$ cat src/rtl/uart_pkg.sv
// rtl/uart_pkg.sv - shared types and constants for the UART ownership arbiter
package uart_pkg;

  localparam int UART_ARB_ID_WIDTH = 4;

  typedef enum logic {
    ACQUIRE = 1'b0,
    RELEASE = 1'b1
  } uart_arb_op_e;

  typedef enum logic [1:0] {
    GRANTED  = 2'd0,
    DENIED   = 2'd1,
    RELEASED = 2'd2,
    ERROR    = 2'd3
  } uart_arb_resp_e;

  typedef struct packed {
    uart_arb_op_e                 op;
    logic [UART_ARB_ID_WIDTH-1:0] id;
  } uart_arb_req_t;

  typedef enum logic {
    ST_IDLE = 1'b0,
    ST_RESP = 1'b1
  } uart_arb_state_e;

endpackage

$ cat src/rtl/uart_rr_pick.sv
// rtl/uart_rr_pick.sv - combinational round-robin first-set finder starting at start_i, wrapping
module uart_rr_pick #(
  parameter int IDX_WIDTH = 4
) (
  input  logic [(2**IDX_WIDTH)-1:0] vec_i,
  input  logic [IDX_WIDTH-1:0]      start_i,
  output logic [IDX_WIDTH-1:0]      idx_o,
  output logic                      found_o
);

  localparam int N = 2**IDX_WIDTH;

  // Scan from the far end back toward start_i so the closest set bit is written last.
  always_comb begin
    found_o = 1'b0;
    idx_o   = '0;
    for (int i = N - 1; i >= 0; i--) begin
      if (vec_i[start_i + IDX_WIDTH'(i)]) begin
        found_o = 1'b1;
        idx_o   = start_i + IDX_WIDTH'(i);
      end
    end
  end

endmodule

$ cat src/rtl/uart_access_arb.sv
// rtl/uart_access_arb.sv - UART ownership arbiter with round-robin reservation for denied IDs
// Optional lease timer and reservation expiry enabled by UART_ARB_LEASE_EN.
module uart_access_arb
  import uart_pkg::*;
#(
  parameter int ID_WIDTH    = UART_ARB_ID_WIDTH,
  parameter int LEASE_WIDTH = 32
) (
  input  logic                   clk_i,
  input  logic                   rst_i,
  input  logic [ID_WIDTH:0]      access_id_req_i,
  input  logic                   access_id_req_valid_i,
  output logic                   access_id_req_ready_o,
  output logic [1:0]             access_id_gnt_o,
  output logic                   access_id_gnt_valid_o,
  input  logic                   access_id_gnt_ready_i,
  input  logic [LEASE_WIDTH-1:0] lease_limit_i,
  output logic                   owner_valid_o,
  output logic [ID_WIDTH-1:0]    owner_id_o,
  output logic                   lease_expired_o
);

  localparam int NUM_IDS = 2**ID_WIDTH;

  uart_arb_state_e      state_q, state_d;
  uart_arb_resp_e       code_q, code_d;
  logic                 owner_valid_q, owner_valid_d;
  logic [ID_WIDTH-1:0]  owner_id_q, owner_id_d;
  logic [NUM_IDS-1:0]   waiting_q, waiting_d;
  logic                 resv_valid_q, resv_valid_d;
  logic [ID_WIDTH-1:0]  resv_id_q, resv_id_d;
  logic                 expired_q, expired_d;

  uart_arb_op_e         req_op;
  logic [ID_WIDTH-1:0]  req_id;
  logic                 accept;
  logic                 is_owner;
  logic                 grant_new, refresh, release_ok, set_wait;
  uart_arb_resp_e       resp_code;
  logic [NUM_IDS-1:0]   id_oh, waiting_set;
  logic                 own_expire, resv_expire;
  logic                 clear_owner, reserve_trigger;
  logic [ID_WIDTH-1:0]  pick_start, pick_idx;
  logic                 pick_found;

  assign req_op = uart_arb_op_e'(access_id_req_i[ID_WIDTH]);
  assign req_id = access_id_req_i[ID_WIDTH-1:0];

`ifdef UART_ARB_LEASE_EN
  logic [LEASE_WIDTH-1:0] cnt_q, cnt_d;
  logic                   lease_active, at_limit;

  // One counter serves both an owner's lease and a pending reservation; they never coexist.
  assign lease_active = (owner_valid_q || resv_valid_q) && (lease_limit_i != '0);
  assign at_limit     = cnt_q >= (lease_limit_i - LEASE_WIDTH'(1));
`else
  logic unused_lease_limit;
  assign unused_lease_limit = ^lease_limit_i;
`endif

  // Request decode and lease events, all against pre-edge state.
  always_comb begin
    accept     = access_id_req_valid_i && access_id_req_ready_o;
    is_owner   = owner_valid_q && (owner_id_q == req_id);
    grant_new  = 1'b0;
    refresh    = 1'b0;
    release_ok = 1'b0;
    set_wait   = 1'b0;
    resp_code  = ERROR;
    if (req_op == ACQUIRE) begin
      if (!owner_valid_q && (!resv_valid_q || (resv_id_q == req_id))) begin
        resp_code = GRANTED;
        grant_new = accept;
      end else if (is_owner) begin
        resp_code = GRANTED;
        refresh   = accept;
      end else begin
        resp_code = DENIED;
        set_wait  = accept;
      end
    end else if (is_owner) begin
      resp_code  = RELEASED;
      release_ok = accept;
    end

    id_oh         = '0;
    id_oh[req_id] = 1'b1;
    waiting_set   = set_wait ? (waiting_q | id_oh) : waiting_q;

    own_expire  = 1'b0;
    resv_expire = 1'b0;
`ifdef UART_ARB_LEASE_EN
    own_expire  = owner_valid_q && lease_active && at_limit && !refresh && !release_ok;
    resv_expire = !owner_valid_q && resv_valid_q && lease_active && at_limit && !grant_new;
`endif
    clear_owner     = release_ok || own_expire;
    reserve_trigger = clear_owner || resv_expire;
    pick_start      = (clear_owner ? owner_id_q : resv_id_q) + ID_WIDTH'(1);
  end

  uart_rr_pick #(
    .IDX_WIDTH (ID_WIDTH)
  ) u_rr_pick (
    .vec_i   (waiting_set),
    .start_i (pick_start),
    .idx_o   (pick_idx),
    .found_o (pick_found)
  );

  always_comb begin
    state_d       = state_q;
    code_d        = code_q;
    owner_valid_d = owner_valid_q;
    owner_id_d    = owner_id_q;
    waiting_d     = waiting_set;
    resv_valid_d  = resv_valid_q;
    resv_id_d     = resv_id_q;
    expired_d     = own_expire;

    case (state_q)
      ST_IDLE: begin
        if (accept) begin
          state_d = ST_RESP;
          code_d  = resp_code;
        end
      end
      ST_RESP: begin
        if (access_id_gnt_ready_i) begin
          state_d = ST_IDLE;
        end
      end
      default: state_d = ST_IDLE;
    endcase

    if (grant_new) begin
      owner_valid_d     = 1'b1;
      owner_id_d        = req_id;
      waiting_d[req_id] = 1'b0;
      resv_valid_d      = 1'b0;
      resv_id_d         = '0;
    end else if (reserve_trigger) begin
      if (clear_owner) begin
        owner_valid_d = 1'b0;
        owner_id_d    = '0;
      end
      resv_valid_d = pick_found;
      resv_id_d    = pick_found ? pick_idx : '0;
      if (pick_found) begin
        waiting_d[pick_idx] = 1'b0;
      end
    end

`ifdef UART_ARB_LEASE_EN
    cnt_d = lease_active ? (cnt_q + LEASE_WIDTH'(1)) : cnt_q;
    if (grant_new || refresh || reserve_trigger) begin
      cnt_d = '0;
    end
`endif
  end

  always_ff @(posedge clk_i) begin
    if (rst_i) begin
      state_q       <= ST_IDLE;
      code_q        <= GRANTED;
      owner_valid_q <= 1'b0;
      owner_id_q    <= '0;
      waiting_q     <= '0;
      resv_valid_q  <= 1'b0;
      resv_id_q     <= '0;
      expired_q     <= 1'b0;
`ifdef UART_ARB_LEASE_EN
      cnt_q         <= '0;
`endif
    end else begin
      state_q       <= state_d;
      code_q        <= code_d;
      owner_valid_q <= owner_valid_d;
      owner_id_q    <= owner_id_d;
      waiting_q     <= waiting_d;
      resv_valid_q  <= resv_valid_d;
      resv_id_q     <= resv_id_d;
      expired_q     <= expired_d;
`ifdef UART_ARB_LEASE_EN
      cnt_q         <= cnt_d;
`endif
    end
  end

  assign access_id_req_ready_o = (state_q == ST_IDLE) && !rst_i;
  assign access_id_gnt_valid_o = (state_q == ST_RESP);
  assign access_id_gnt_o       = code_q;
  assign owner_valid_o         = owner_valid_q;
  assign owner_id_o            = owner_id_q;
  assign lease_expired_o       = expired_q;

endmodule
$ cat config.mk
export PLATFORM = asap7
export DESIGN_NAME = uart_access_arb
export DESIGN_NICKNAME = d
export VERILOG_FILES = /design/src/rtl/uart_pkg.sv /design/src/rtl/uart_rr_pick.sv /design/src/rtl/uart_access_arb.sv
export SDC_FILE = /design/constraint.sdc
export NUM_CORES = 1
export LEC_CHECK = 0
export BUFFER_PORTS_ARGS = -buffer_cell BUFx2_ASAP7_75t_R
export CAP_MARGIN = 20
export CORE_MARGIN = 1.5
export CORE_UTILIZATION = 55
export CORNER = BC
export DETAILED_ROUTE_END_ITERATION = 7
export GPL_TIMING_DRIVEN = 0
export PLACE_DENSITY = 0.75
export SLEW_MARGIN = 40
export SYNTH_ARGS = -nofsm -noshare
export SYNTH_HDL_FRONTEND = slang
export SYNTH_SLANG_ARGS = --single-unit
$ cat constraint.sdc
# times in ps, capacitances in fF
create_clock -name clk_i -period 745 [get_ports clk_i]
set_input_delay 111.75 -clock clk_i [delete_from_list [all_inputs] [get_ports clk_i]]
set_output_delay 111.75 -clock clk_i [all_outputs]
set_load 5 [all_outputs]
======== After elaboration in Yosys (flattened, before gate mapping) ========
Index checks and enable logic that the tools add are counted.
cells by class
  add/subtract/negate cells ............... 16
  $lt $le $gt $ge ......................... 20
  equal/unequal tests ..................... 2
  mux-type cells .......................... 92
  bitwise logic cells ..................... 6
  reductions and logical operators ........ 13
operators by type and width
  kind                                                        count
  less-than comparator 4 x 5 -> 1 bit, second input constant  18
  two-way mux 4 bit                                           20
  binary-select mux 1 bit (select 4 bit)                      16
  two-way mux 16 bit                                          4
  two-way mux 1 bit                                           48
  adder 4 bit, second input constant                          8
  AND 16 bit                                                  2
  inverter 16 bit                                             2
  adder 4 x 3 -> 4 bit, second input constant                 4
  bitwise OR 16 bit                                           1
  adder 4 x 1 -> 4 bit, second input constant                 2
  adder 4 x 2 -> 4 bit, second input constant                 2
  demux 1 bit (select 4 bit)                                  2
  equality test 4 bit                                         2
  >= comparator 4 x 1 -> 1 bit, second input constant         2
  logical AND 1 bit                                           6
  logical NOT 1 bit                                           3
  two-way mux 2 bit                                           1
  case mux 1 bit (2 select lines)                             1
  AND reduction 2 bit                                         1
  nonzero test 2 bit                                          1
  OR reduction 2 bit                                          1
  logical OR 1 bit                                            1
  inverter 1 bit                                              1
storage, ports and cells
  register bits after elaboration ......... 29
  input port bits ......................... 41
  output and inout bits ................... 10
  word-level logic and storage cells ...... 156

======== Logic depth before layout (Yosys ltp) ========
Gate-level depths: netlist of the first run.
  depth after elaboration ................. 35
  mapped depth ............................ 20
  mapped depth without buffers ............ 15

======== Modules after synthesis ========
From an unflattened synthesis of the first run, not the netlist that was laid out.
unflattened totals
  cell total of the unflattened synthesis .. 611
  area total of the unflattened synthesis .. 66.587 µm²
by module, submodules not included
  module           instances  cells an instance  area each (µm²)
  uart_rr_pick     1          347                35.852
  uart_access_arb  1          264                30.735

======== Worst setup path after synthesis of the first run ========
Ideal clock, no wire load.
  kind .................................... input port to flip-flop
  start ................................... input access_id_req_i[1]
  end ..................................... register waiting_q[14]
  library setup time ...................... 10.1 ps
  arrival ................................. 526.9 ps
  required time ........................... 734.9 ps
  setup slack ............................. 208.0 ps
  stages .................................. 18
  buffers on the path ..................... 3
  path through ............................ BUFx6f > XNOR2x1 > OR4x1 > BUFx6f > OR4x1 > NAND2x1 > BUFx3 > XNOR2x2 > OR3x1 > OA211x2 > OA33x2 > OA21x2 > OA33x2 > OA211x2 > OA211x2 > AO21x1 > OR3x2 > OA211x2
between the ends
  cells in the longest elaborated chain, start to end .. 34
  elaborated cells between the ends (all ways) .. 112
  classes of those cells .................. add/sub (16); order compare (4); eq/ne (2); mux (80); bitwise (5); reduce/logical (5)
RTL lines
  element                                  RTL line                                RTL
  from (decl)                              uart_access_arb.sv:11                   input logic [ID_WIDTH:0] access_id_req_i,
  equality test 4 bit                      uart_access_arb.sv:64                   is_owner = owner_valid_q && (owner_id_q == req_id);
  logical AND 1 bit                        uart_access_arb.sv:64
  two-way mux 1 bit                        n/a
  two-way mux 1 bit                        uart_access_arb.sv:70                   if (req_op == ACQUIRE) begin
  two-way mux 4 bit                        uart_access_arb.sv:98                   pick_start = (clear_owner ? owner_id_q : resv_id_q) + ID_WIDTH'(1);
  adder 4 x 1 -> 4 bit                     uart_access_arb.sv:98
  adder 4 bit                              uart_rr_pick.sv:18, uart_rr_pick.sv:20
  binary-select mux 1 bit (select 4 bit)   uart_rr_pick.sv:18                      if (vec_i[start_i + IDX_WIDTH'(i)]) begin
  (+18 left out)                           n/a
  logical AND 1 bit (not written as such)  uart_access_arb.sv:149                  waiting_d[pick_idx] = 1'b0;
  two-way mux 1 bit (not written as such)  uart_access_arb.sv:149
  demux 1 bit (select 4 bit)               uart_access_arb.sv:149
  inverter 16 bit (no line)                n/a
  AND 16 bit (no line)                     n/a
  two-way mux 16 bit                       uart_access_arb.sv:148                  if (pick_found) begin
  two-way mux 16 bit                       uart_access_arb.sv:141                  end else if (reserve_trigger) begin
  two-way mux 16 bit *                     uart_access_arb.sv:135                  if (grant_new) begin
  to (signal assigned)                     uart_access_arb.sv:179                  waiting_q <= waiting_d;
  to (decl)                                uart_access_arb.sv:29                   logic [NUM_IDS-1:0] waiting_q, waiting_d;
Every way passes the cells marked *; elsewhere a longest branch is shown, timed or not. The select of a mux whose other input is x is not followed.
A chain may end at the register's enable or synchronous reset.

======== Final worst setup path of the first run ========
  start ................................... input access_id_req_valid_i
  end ..................................... register waiting_q[13]
between the ends
  cells in the longest elaborated chain, start to end .. 33
  elaborated cells between the ends (all ways) .. 101
  classes of those cells .................. add/sub (16); order compare (2); mux (78); bitwise (3); reduce/logical (2)
RTL lines
  element                                  RTL line                                RTL
  from (decl)                              uart_access_arb.sv:12                   input logic access_id_req_valid_i,
  logical AND 1 bit *                      uart_access_arb.sv:63                   accept = access_id_req_valid_i && access_id_req_ready_o;
  two-way mux 1 bit                        n/a
  two-way mux 1 bit                        uart_access_arb.sv:70
  two-way mux 4 bit                        uart_access_arb.sv:98
  adder 4 x 1 -> 4 bit                     uart_access_arb.sv:98
  adder 4 bit                              uart_rr_pick.sv:18, uart_rr_pick.sv:20
  binary-select mux 1 bit (select 4 bit)   uart_rr_pick.sv:18
  two-way mux 1 bit (not written as such)  uart_rr_pick.sv:18
  (+17 left out)                           n/a
  logical AND 1 bit (not written as such)  uart_access_arb.sv:149
  two-way mux 1 bit (not written as such)  uart_access_arb.sv:149
  demux 1 bit (select 4 bit)               uart_access_arb.sv:149
  inverter 16 bit (no line)                n/a
  AND 16 bit (no line)                     n/a
  two-way mux 16 bit                       uart_access_arb.sv:148
  two-way mux 16 bit                       uart_access_arb.sv:141
  two-way mux 16 bit *                     uart_access_arb.sv:135
Marks and branches as above.

==> flow_metrics.tcl, run 1 <==
set metrics [dict create \
    postCtsHoldBufs 0 \
    synth_seq_cells 29 \
    status "complete, no violations" \
    maxCapViolCount 0 \
    layout-drive-gt1-share 0.4396 \
    pwr_density_cell_nw_per_um2 1751 \
    worst_slew_margin_rel 0.7443 \
    crit_fanout 10 \
    netlist_area_um2 75.93 \
    whs_path_depth 2 \
    wl_per_cell_um 2.787 \
    clock_tree.root_cell "BUFx4" \
    via_per_inst 9.048 \
    yosysWarnings 1 \
    clk_pin_slew_ps 15 \
    dr.pass1.iters 4 \
    numCtsBuffers 5 \
    setup-violations-final 0 \
    ios 51 \
    start_util 0.5581 \
    synth_area_leaders "DFFHQNx1 11%, OA211x2 8.6%, OR3x1 6.5%" \
    syn_inst 648 \
    finalSetupTns_ps 0 \
    peakVddDrop_v 0.0009748 \
    coreArea_um2 136.0 \
    die_w_um 14.75 \
    numPortBuffers 16 \
    rsz0062_at_grt "false" \
    yosysTopAreaCellShare 0.1114 \
    num-nets-final 712 \
    grt_pass1_vias 6047 \
    tightest_slew_ps 81.81 \
    wl_um 2110 \
    cts_resized 0 \
    cts_tree "built" \
    antenna_cells 0 \
    syn_avg_cell_area_um2 0.1172 \
    fin_total_pwr_mw 0.1406 \
    area_delta_synth_final_pct 5.760 \
    hp-class "reg -> reg" \
    fillers 744 \
    drv_slew 0 \
    clock_latency_ps 41 \
    htreeDepth 2 \
    finalCriticalPeriod_ps 548.9 \
    placementRows 43 \
    crit_slowest_cell "XNOR2x2" \
    critPathMaxStageDelay_ps 45 \
    grt_max_degree 11 \
    final_util 0.5903 \
    synthDistinctLibCells 45 \
    clkSinkCount 29 \
    die_h_um 14.75 \
    dr_total_vias 6849 \
    startpoint_type "primary input" \
    route.detailed.drc 0 \
    seq_area_frac_synth 0.1114 \
    cts_setup_buffers 0 \
    antenna_left 0 \
    critical_path_class "in -> reg" \
    max_freq_mhz 1822 \
    clockBufferDepth 2 \
    grt_first_pass_wirelength_um 3225 \
    required_ps 777 \
    dp_hpwl_um 1756 \
    crit_chain "BUFx2 -> NAND2x1 -> OR5x1 -> BUFx6f -> OR3x1 -> NAND2x1 -> XNOR2x2 -> OA31x2 -> AOI211x1 -> OR2x2 -> AO22x1 -> OA21x2 -> OAI21x1 -> AO222x2 -> OA211x2 -> AOI21x1 -> OA31x2" \
    track_usage 0.1174 \
    reg2regPathDepth 16 \
    endpoint_kind "flop" \
    cp.arrival_ps 581 \
    overflow 0 \
    timing.final.crit_share 0.7368 \
    stdcell_area_um2 80.31 \
    power.leakage_nw 62.99 \
    gp_congestion 0.6810 \
    synth_nets 689 \
    finalHoldViolations 0 \
    placed_area_um2 79.61 \
    drt_iter0_markers 176 \
    yosys.area.top_type "DFFHQNx1" \
    die-area_um2 217.5 \
    clock_skew_ps 2.227 \
]
==> area by class of cell <==
cell class / count / area (um2) / share of cell area
well taps: 86 / 2.508 / 0.03123
repair buffers: 16 / 1.166 / 0.01452
multi-input cells: 541 / 62.14 / 0.7738
inverters: 36 / 1.575 / 0.01961
plain buffers: 41 / 3.718 / 0.04630
flip-flops and latches: 29 / 8.456 / 0.1053
clock buffers: 7 / 0.6998 / 0.008715
tie cells: 1 / 0.04374 / 0.0005447
==> registers in the layout (all words and copies together) (netlist names) <==
name	count
access_id_gnt_o	2
access_id_gnt_valid_o	1
owner_id_o	4
owner_valid_o	1
resv_id_q	4
resv_valid_q	1
waiting_q	16
==> through the flow <==
stage	hold slack (ps)	worst slack, ps	std cells
final	53.63	196.1	757
after floorplan	50.07	208.0	648
after CTS	53.73	201.3	757
after global placement	52.24	159.2	750
after detailed placement	53.07	154.9	750
after global routing	56.90	185.9	757
==> critical path, delay by kind of cell <==
family / cells / cell delay [ps]
compound gates: 9 / 230
buf+inv: 2 / 32
xor+xnor: 1 / 45
simple gates: 5 / 152
==> worst paths after layout <==
kind                                          from                    endpoint  slack, ps
setup reg to reg  access_id_gnt_valid_o$_SDFF_PP0_    waiting_q[13]$_SDFF_PP0_        226
hold reg to reg         owner_id_o[2]$_SDFFE_PP0P_  owner_id_o[2]$_SDFFE_PP0P_         54
hold / removal          owner_id_o[2]$_SDFFE_PP0P_  owner_id_o[2]$_SDFFE_PP0P_         54
setup / recovery             access_id_req_valid_i    waiting_q[13]$_SDFF_PP0_        196
==> report_power, final <==
part	total, mW	internal, mW	switching, mW	leakage (nW)
Clock	0.0415	0.0210	0.0205	0.511
Combinational	0.0382	0.0146	0.0236	57.7
Sequential	0.0609	0.0598	0.00111	4.77
Total	0.141	0.0954	0.0452	63.0
==> cell usage in the layout (no fill, tap or decap), types with 8 or more instances in the layout <==
master,Yosys,final
DFFHQNx1,29,29
AO211x2,8,8
NAND2x1,43,43
AOI21x1,29,29
OA31x2,20,20
AND4x1,12,12
AO21x1,39,39
OA211x2,56,56
AO33x2,8,8
AND3x1,20,20
OR4x1,14,14
OR2x2,24,24
OA21x2,34,34
INVx1,36,36
OR3x1,56,56
XNOR2x2,14,14
AND2x2,42,42
BUFx2,27,44
NOR2x1,35,35
AOI211x1,10,10
OAI21x1,13,13
==> Yosys cell counts, drive strengths merged <==
cell type  number
OR3            58
AND2           42
AO31            7
OA33            6
OR5             6
NAND2          44
AO211           8
AOI211         10
INV            36
OR4            14
NAND3           4
AND3           20
AO32            3
TIELO           1
DFFHQN         29
OA221           1
OA31           20
AO22            6
OA22            1
OAI21          13
AOI21          29
OA211          56
XOR2            4
AO33            8
OA21           34
OR2            24
AND4           12
NOR2           35
BUF            41
XNOR2          17
NOR3            4
AO21           39
OAI22           4
AO221           3
AO222           1
AOI221          7
AND5            1
==> cell families after synthesis <==
logic type	share of synthesized area
AOI/OAI and AO/OA	0.4493
xor gates and xnor gates	0.04493
buffers and inverters	0.06970
DFF	0.1114
other	0.0005760
and+or+nand+nor	0.3241
==> metal layers <==
metal / GRT usage / wire length, um
M7: 0.002938 / 7
M6: 0 / 3
M5: 0.03105 / 73
M4: 0.02123 / 255
M3: 0.2640 / 1116
M2: 0.2436 / 653
No activity file was read; power rests on OpenSTA's default activity.
==> run 2: changes to the inputs <==
Settings changed: PLACE_DENSITY 0.75 to 0.78.
Clock period 745 ps to 500 ps, I/O delays scaled along.
==> run 2 against run 1 <==
Net effect:
- final area increased by 2.1%
- utilization up 1.2 points
- sequential share of layout area shrank 0.18 points
- combinational power increased by 56%
- global-route usage decreased by 0.24 points
- count of clock-buffer cells in the layout grew 1
- clock skew grew 0.86 ps
- routed wire length shrank 0.28%
- critical path type is now reg -> reg
- largest cell class unchanged
==> flow_metrics.tcl, run 2 (synthesized netlist as in run 1, its figures left out) <==
set metrics [dict create \
    timing.final.crit_share 0.9875 \
    tightest_slew_ps 79.29 \
    comb_power_share 0.260 \
    dr_total_vias 6875 \
    cts_tree "built" \
    required_ps 540 \
    setup-violations-final 0 \
    gp_congestion 0.6803 \
    clkSinkCount 29 \
    hp-class "in -> reg" \
    dr.pass1.iters 4 \
    largest_register "waiting_q" \
    critPathMaxStageDelay_ps 39 \
    critPathBufInv 3 \
    critPathLaunch "owner_id_o[0]$_SDFFE_PP0P_" \
    grt_max_degree 11 \
    largest_reg_flops 16 \
    rsz0062_at_grt "false" \
    mostFrequentLayoutCells "56 x OA211x2, 55 x OR3x1, 42 x AND2x2" \
    clockBufferDepth 2 \
    die_h_um 14.75 \
    postCtsHoldBufs 0 \
    r2r_start "owner_id_o[0]$_SDFFE_PP0P_" \
    power.leakage_nw 65.47 \
    p_sw_mw 0.06957 \
    pwr_density_cell_nw_per_um2 2797 \
    layout-drive-gt1-share 0.4581 \
    finalCriticalPeriod_ps 493.8 \
    worst_slew_margin_rel 0.7522 \
    stdcell_area_um2 81.95 \
    antenna_cells 0 \
    track_usage 0.1150 \
    timing.hold.ws_ps 53.33 \
    clock_latency_ps 41 \
    numPortBuffers 16 \
    die_w_um 14.75 \
    num-nets-final 721 \
    cp.arrival_ps 534 \
    clock_skew_ps 3.088 \
    final_common_cell "OA211x2" \
    cp_common_cell "OA211x2" \
    crit_fanout 10 \
    overflow 0 \
    final_util 0.6024 \
    startpoint_type "flop" \
    cp_top_family "compound AO/OA/AOI/OAI gates" \
    dp_hpwl_um 1737 \
    wl_um 2104 \
    finalSetupTns_ps 0 \
    finalHoldViolations 0 \
    internal_power_mw 0.1596 \
    clock_tree.root_cell "BUFx4" \
    p_seq_frac 0.396 \
    grt_first_pass_wirelength_um 3166 \
    drv_slew 0 \
    die-area_um2 217.5 \
    crit_slowest_cell "DFFHQNx1" \
    coreArea_um2 136.0 \
    critical_path_class "reg -> reg" \
    status "complete, no violations" \
    ios 51 \
    wl_per_cell_um 2.743 \
    htreeDepth 2 \
    antenna_left 0 \
    placementRows 43 \
    via_per_inst 8.963 \
    power_frac_clock 0.344 \
    maxCapViolCount 0 \
    start_util 0.5581 \
    placed_area_um2 79.72 \
    route.detailed.drc 0 \
    swShare 0.3035 \
    crit_chain "BUFx6f -> XNOR2x1 -> OR5x1 -> BUFx6f -> OR4x1 -> NAND2x2 -> BUFx4f -> XNOR2x2 -> OR3x1 -> OA211x2 -> OA33x2 -> OA21x2 -> OA33x2 -> OA211x2 -> OA211x2 -> AO21x1 -> OR3x2 -> OA211x2" \
    grt_pass1_vias 5992 \
    endpoint_kind "flop" \
    clk_pin_slew_ps 15 \
    area_delta_synth_final_pct 7.930 \
    max_freq_mhz 2025 \
    peakVddDrop_v 0.001510 \
    hp-start "access_id_gnt_ready_i" \
    numCtsBuffers 5 \
    drt_iter0_markers 233 \
]
-- run 2: cell count changes in the layout (fill, tap and decap cells not counted) --
| cell | delta |
|---|---|
| BUFx12 | +1 |
| OR3x2 | +1 |
| BUFx12f | +1 |
| BUFx6f | +1 |
| BUFx2 | -5 |
| NAND2x1 | -3 |
| AND4x2 | +1 |
| DFFHQNx2 | +2 |
| BUFx3 | +9 |
| DFFHQNx1 | -2 |
| OR3x1 | -1 |
| AND4x1 | -1 |
| BUFx4f | +3 |
| NAND2x2 | +3 |
-- run 2: layout make-up --
| cell class | count | area (um2) |
|---|---|---|
| clock buffers | 8 | 0.9769 |
| plain buffers | 41 | 3.951 |
| repair buffers | 25 | 2.070 |
| flip-flops and latches | 29 | 8.486 |
| inverters | 36 | 1.575 |
| multi-input cells | 541 | 62.34 |
| well taps | 86 | 2.508 |
| tie cells | 1 | 0.04374 |
| fillers | 762 | 54.09 |
-- run 2: final timing paths --
| path | endpoint | slack (ps) | cells past startpoint |
|---|---|---|---|
| worst max-delay path | waiting_q[14]$_SDFF_PP0_ | 6 | 18 |
| worst min-delay path | access_id_gnt_valid_o$_SDFF_PP0_ | 53 | 3 |
| worst max register to register | waiting_q[14]$_SDFF_PP0_ | 6 | 18 |
| worst min register to register | owner_id_o[2]$_SDFFE_PP0P_ | 55 | 2 |
-- run 2: metal layers --
| metal | wire (um) | global-route usage | up-vias |
|---|---|---|---|
| M2 | 653 | 0.2419 | 3665 |
| M3 | 1097 | 0.2540 | 609 |
| M7 | 0 | 0 | - |
| M5 | 89 | 0.03374 | 0 |
| M1 | - | - | 2523 |
| M6 | 0 | 0 | 0 |
| M4 | 263 | 0.02196 | 78 |
-- run 2: power groups by stage --
stage / Sequential [mW] / Combinational, mW / Clock (mW)
finish: 0.0908 / 0.0596 / 0.0788
global route: 0.0908 / 0.0617 / 0.0816
CTS: 0.0908 / 0.0579 / 0.0792
detailed placement: 0.0937 / 0.0569 / 0
global placement: 0.0937 / 0.0565 / 0
floorplan: 0.0935 / 0.0470 / 0
-- run 2: through the flow --
stage	power, mW	worst slack, ps	std cells
CTS	0.2279	0.8150	759
global placement	0.1501	-46.70	750
finish	0.2292	6.243	767
global route	0.2341	0.2609	767
floorplan	0.1405	0.8826	648
detailed placement	0.1506	-50.56	750
-- run 2: worst register-to-register path: stages (launching register included) --
cell and delay (ps):
DFFHQNx1 39, BUFx6f 18, XNOR2x1 19, OR5x1 36
BUFx6f 18, OR4x1 35, NAND2x2 19, BUFx4f 23
XNOR2x2 31, OR3x1 24, OA211x2 29, OA33x2 29
OA21x2 18, OA33x2 25, OA211x2 22, OA211x2 25
AO21x1 24, OR3x2 35, OA211x2 26
-- run 2: what timing repair did --
action,in CTS,in global routing
setup buffers,1,8
pin swaps,2,7
setup endpoints to repair,15,17
gates resized for setup,5,8
==> run 3: changes to the inputs <==
Settings changed: ABC_AREA set to 1, PLACE_DENSITY 0.78 to 0.79.
==> run 3 against run 2 <==
Net effect:
- combinational power is 36% lower
- highest routed layer unchanged
- hold slack got worse by 2.4 ps
- count of clock-buffer cells in the layout down 2
- largest cell class unchanged
==> flow_metrics.tcl, run 3 <==
set metrics [dict create \
    status "complete, no violations" \
    stdcell_count 766 \
    largest_reg_flops 16 \
    mostFrequentLayoutCells "91 x INVx1, 85 x NAND2x1, 77 x NOR2x1" \
    final_common_cell "INVx1" \
    numCtsBuffers 5 \
    synth_nets 690 \
    via_per_inst 7.046 \
    worst_slew_margin_rel 0.8230 \
    synth_top_flop_cell "DFFHQNx1" \
    cp_top_family "simple AND/OR/NAND/NOR gates" \
    grt_max_degree 11 \
    largest_register "waiting_q" \
    grt_pass1_vias 4923 \
    postCtsHoldBufs 0 \
    pwr_density_cell_nw_per_um2 2721 \
    wl_per_cell_um 1.915 \
    dr_total_vias 5397 \
    crit_fanout 10 \
    num-nets-final 727 \
    synth.most_common_cell "INVx1" \
    finalHoldViolations 0 \
    critPathMaxStageDelay_ps 35 \
    antenna_left 0 \
    synth_seq_cells 29 \
    antenna_cells 0 \
    timing.final.crit_share 0.9652 \
    crit_slowest_cell "BUFx2" \
    endpoint_kind "flop" \
    clkSinkCount 29 \
    synth_area_leaders "OAI21x1 13%, DFFHQNx1 13%, AOI21x1 12%" \
    startpoint_type "primary input" \
    numPortBuffers 14 \
    critical_path_class "in -> reg" \
    rsz0062_at_grt "false" \
    finalCriticalPeriod_ps 482.6 \
    async_reset_ff_frac 0 \
    track_usage 0.09040 \
    die_w_um 14.07 \
    yosysWarnings 1 \
    dp.cells 743 \
    clock_latency_ps 41 \
    clk_pin_slew_ps 15 \
    yosysTopAreaCellShare 0.1316 \
    critPathBufInv 6 \
    fin_total_pwr_mw 0.1996 \
    place_ws_ps -34.36 \
    max_freq_mhz 2072 \
    ios 51 \
    required_ps 531 \
    route.detailed.drc 0 \
    power.leakage_nw 54.82 \
    layout_setup_ws_ps 17.39 \
    cts_tree "built" \
    drt_iter0_markers 113 \
    tightest_slew_ps 56.65 \
    seq_area_frac_synth 0.1255 \
    clockBufferDepth 2 \
    layout-drive-gt1-share 0.2405 \
    area_delta_synth_final_pct 8.895 \
    overflow 0 \
    setup-violations-final 0 \
    cp.arrival_ps 513 \
    die_h_um 14.07 \
    maxCapViolCount 0 \
    netlist_area_um2 67.37 \
    peakVddDrop_v 0.003345 \
    coreArea_um2 119.0 \
    clock_skew_ps 2.018 \
    yosys.area.top_type "OAI21x1" \
    wl_um 1467 \
    synth_common_cells "91 x INVx1, 87 x NAND2x1, 78 x NOR2x1, 76 x OAI21x1, 71 x AOI21x1" \
    dr.pass1.iters 3 \
    grt_first_pass_wirelength_um 2352 \
    start_util 0.5663 \
    hp-class "in -> reg" \
    synthDistinctLibCells 33 \
    dp_hpwl_um 1214 \
    syn_inst 649 \
    clock_tree.root_cell "BUFx4" \
    drv_slew 0 \
    htreeDepth 2 \
    die-area_um2 197.9 \
    gp_congestion 0.5531 \
    syn_avg_cell_area_um2 0.1038 \
    placementRows 40 \
]
==> run 3: changes by cell type after synthesis, sizes merged, moves of 17 or more <==
cell,before,now
AO21,39,56
OA31,20,0
OA21,34,15
OR3,58,2
OA211,56,1
OAI21,13,76
INV,36,101
OR2,24,0
NAND2,44,96
BUF,41,22
NOR2,35,93
AOI21,29,71
==> run 3: tightest hold or removal path, delay by kind of cell <==
kind	cells	cell delay [ps]
AO/OA/AOI/OAI	1	14
buffers and inverters	1	10
AND/OR/NAND/NOR	1	5
==> run 3: layer usage <==
layer | vias up | track usage | wire length [um]
M1 | 2160 | - | -
M2 | 2920 | 0.2214 | 562
M3 | 287 | 0.1875 | 736
M4 | 30 | 0.01363 | 136
M5 | 0 | 0.01235 | 31
M6 | 0 | 0 | 0
M7 | - | 0 | 0
==> run 3: power breakdown <==
part / leakage, nW / total (mW) / switching (mW) / internal [mW]
combinational: 49.4 / 0.0381 / 0.0236 / 0.0144
sequential: 4.77 / 0.0901 / 0.000945 / 0.0892
clock: 0.658 / 0.0714 / 0.0331 / 0.0384
==> run 3: layout make-up <==
class                      instances  area [um2]
inverter                         101       4.607
timing repair buffer              30       2.537
tap                               80       2.333
clock inverter                     1     0.07290
buffer                            22       2.274
sequential                        29       8.456
fill                             637       45.61
clock buffer                       6      0.7436
multi-input combinational        496       52.30
tie                                1     0.04374
==> run 3: cell families (layout without fill, tap and decap cells) <==
family	Yosys count	in the layout	synth area share
AND/OR/NAND/NOR	255	255	0.3694
AO/OA/AOI/OAI	224	224	0.3616
buffers and inverters	123	160	0.1021
flip-flops	29	29	0.1255
XOR/XNOR	17	17	0.04068
other	1	1	0.0006492
==> run 3: stage by stage <==
step                hold WS, ps  cell area (um2)  TNS [ps]  utilization
floorplan                 47.94            67.37         0            -
global placement          49.77            70.73    -450.0       0.5945
detailed placement        50.75            70.73    -543.4       0.5945
CTS                       50.70            71.54         0       0.6013
global route              50.79            73.37         0       0.6167
finish                    50.92            73.37         0       0.6167
==> run 3: timing repair <==
action,CTS,global route
setup buffers,0,16
gates resized for setup,0,4
endpoints found under the setup margin,0,16
==> run 3: worst paths after layout <==
kind	start	cells after the start	end	slack, ps
worst max register to register	owner_id_o[3]$_SDFFE_PP0P_	26	waiting_q[8]$_SDFF_PP0_	18
worst min register to register	waiting_q[0]$_SDFF_PP0_	3	waiting_q[0]$_SDFF_PP0_	52
worst min-delay path	access_id_gnt_ready_i	3	access_id_gnt_valid_o$_SDFF_PP0_	51
worst max-delay path	access_id_req_i[0]	27	waiting_q[8]$_SDFF_PP0_	17
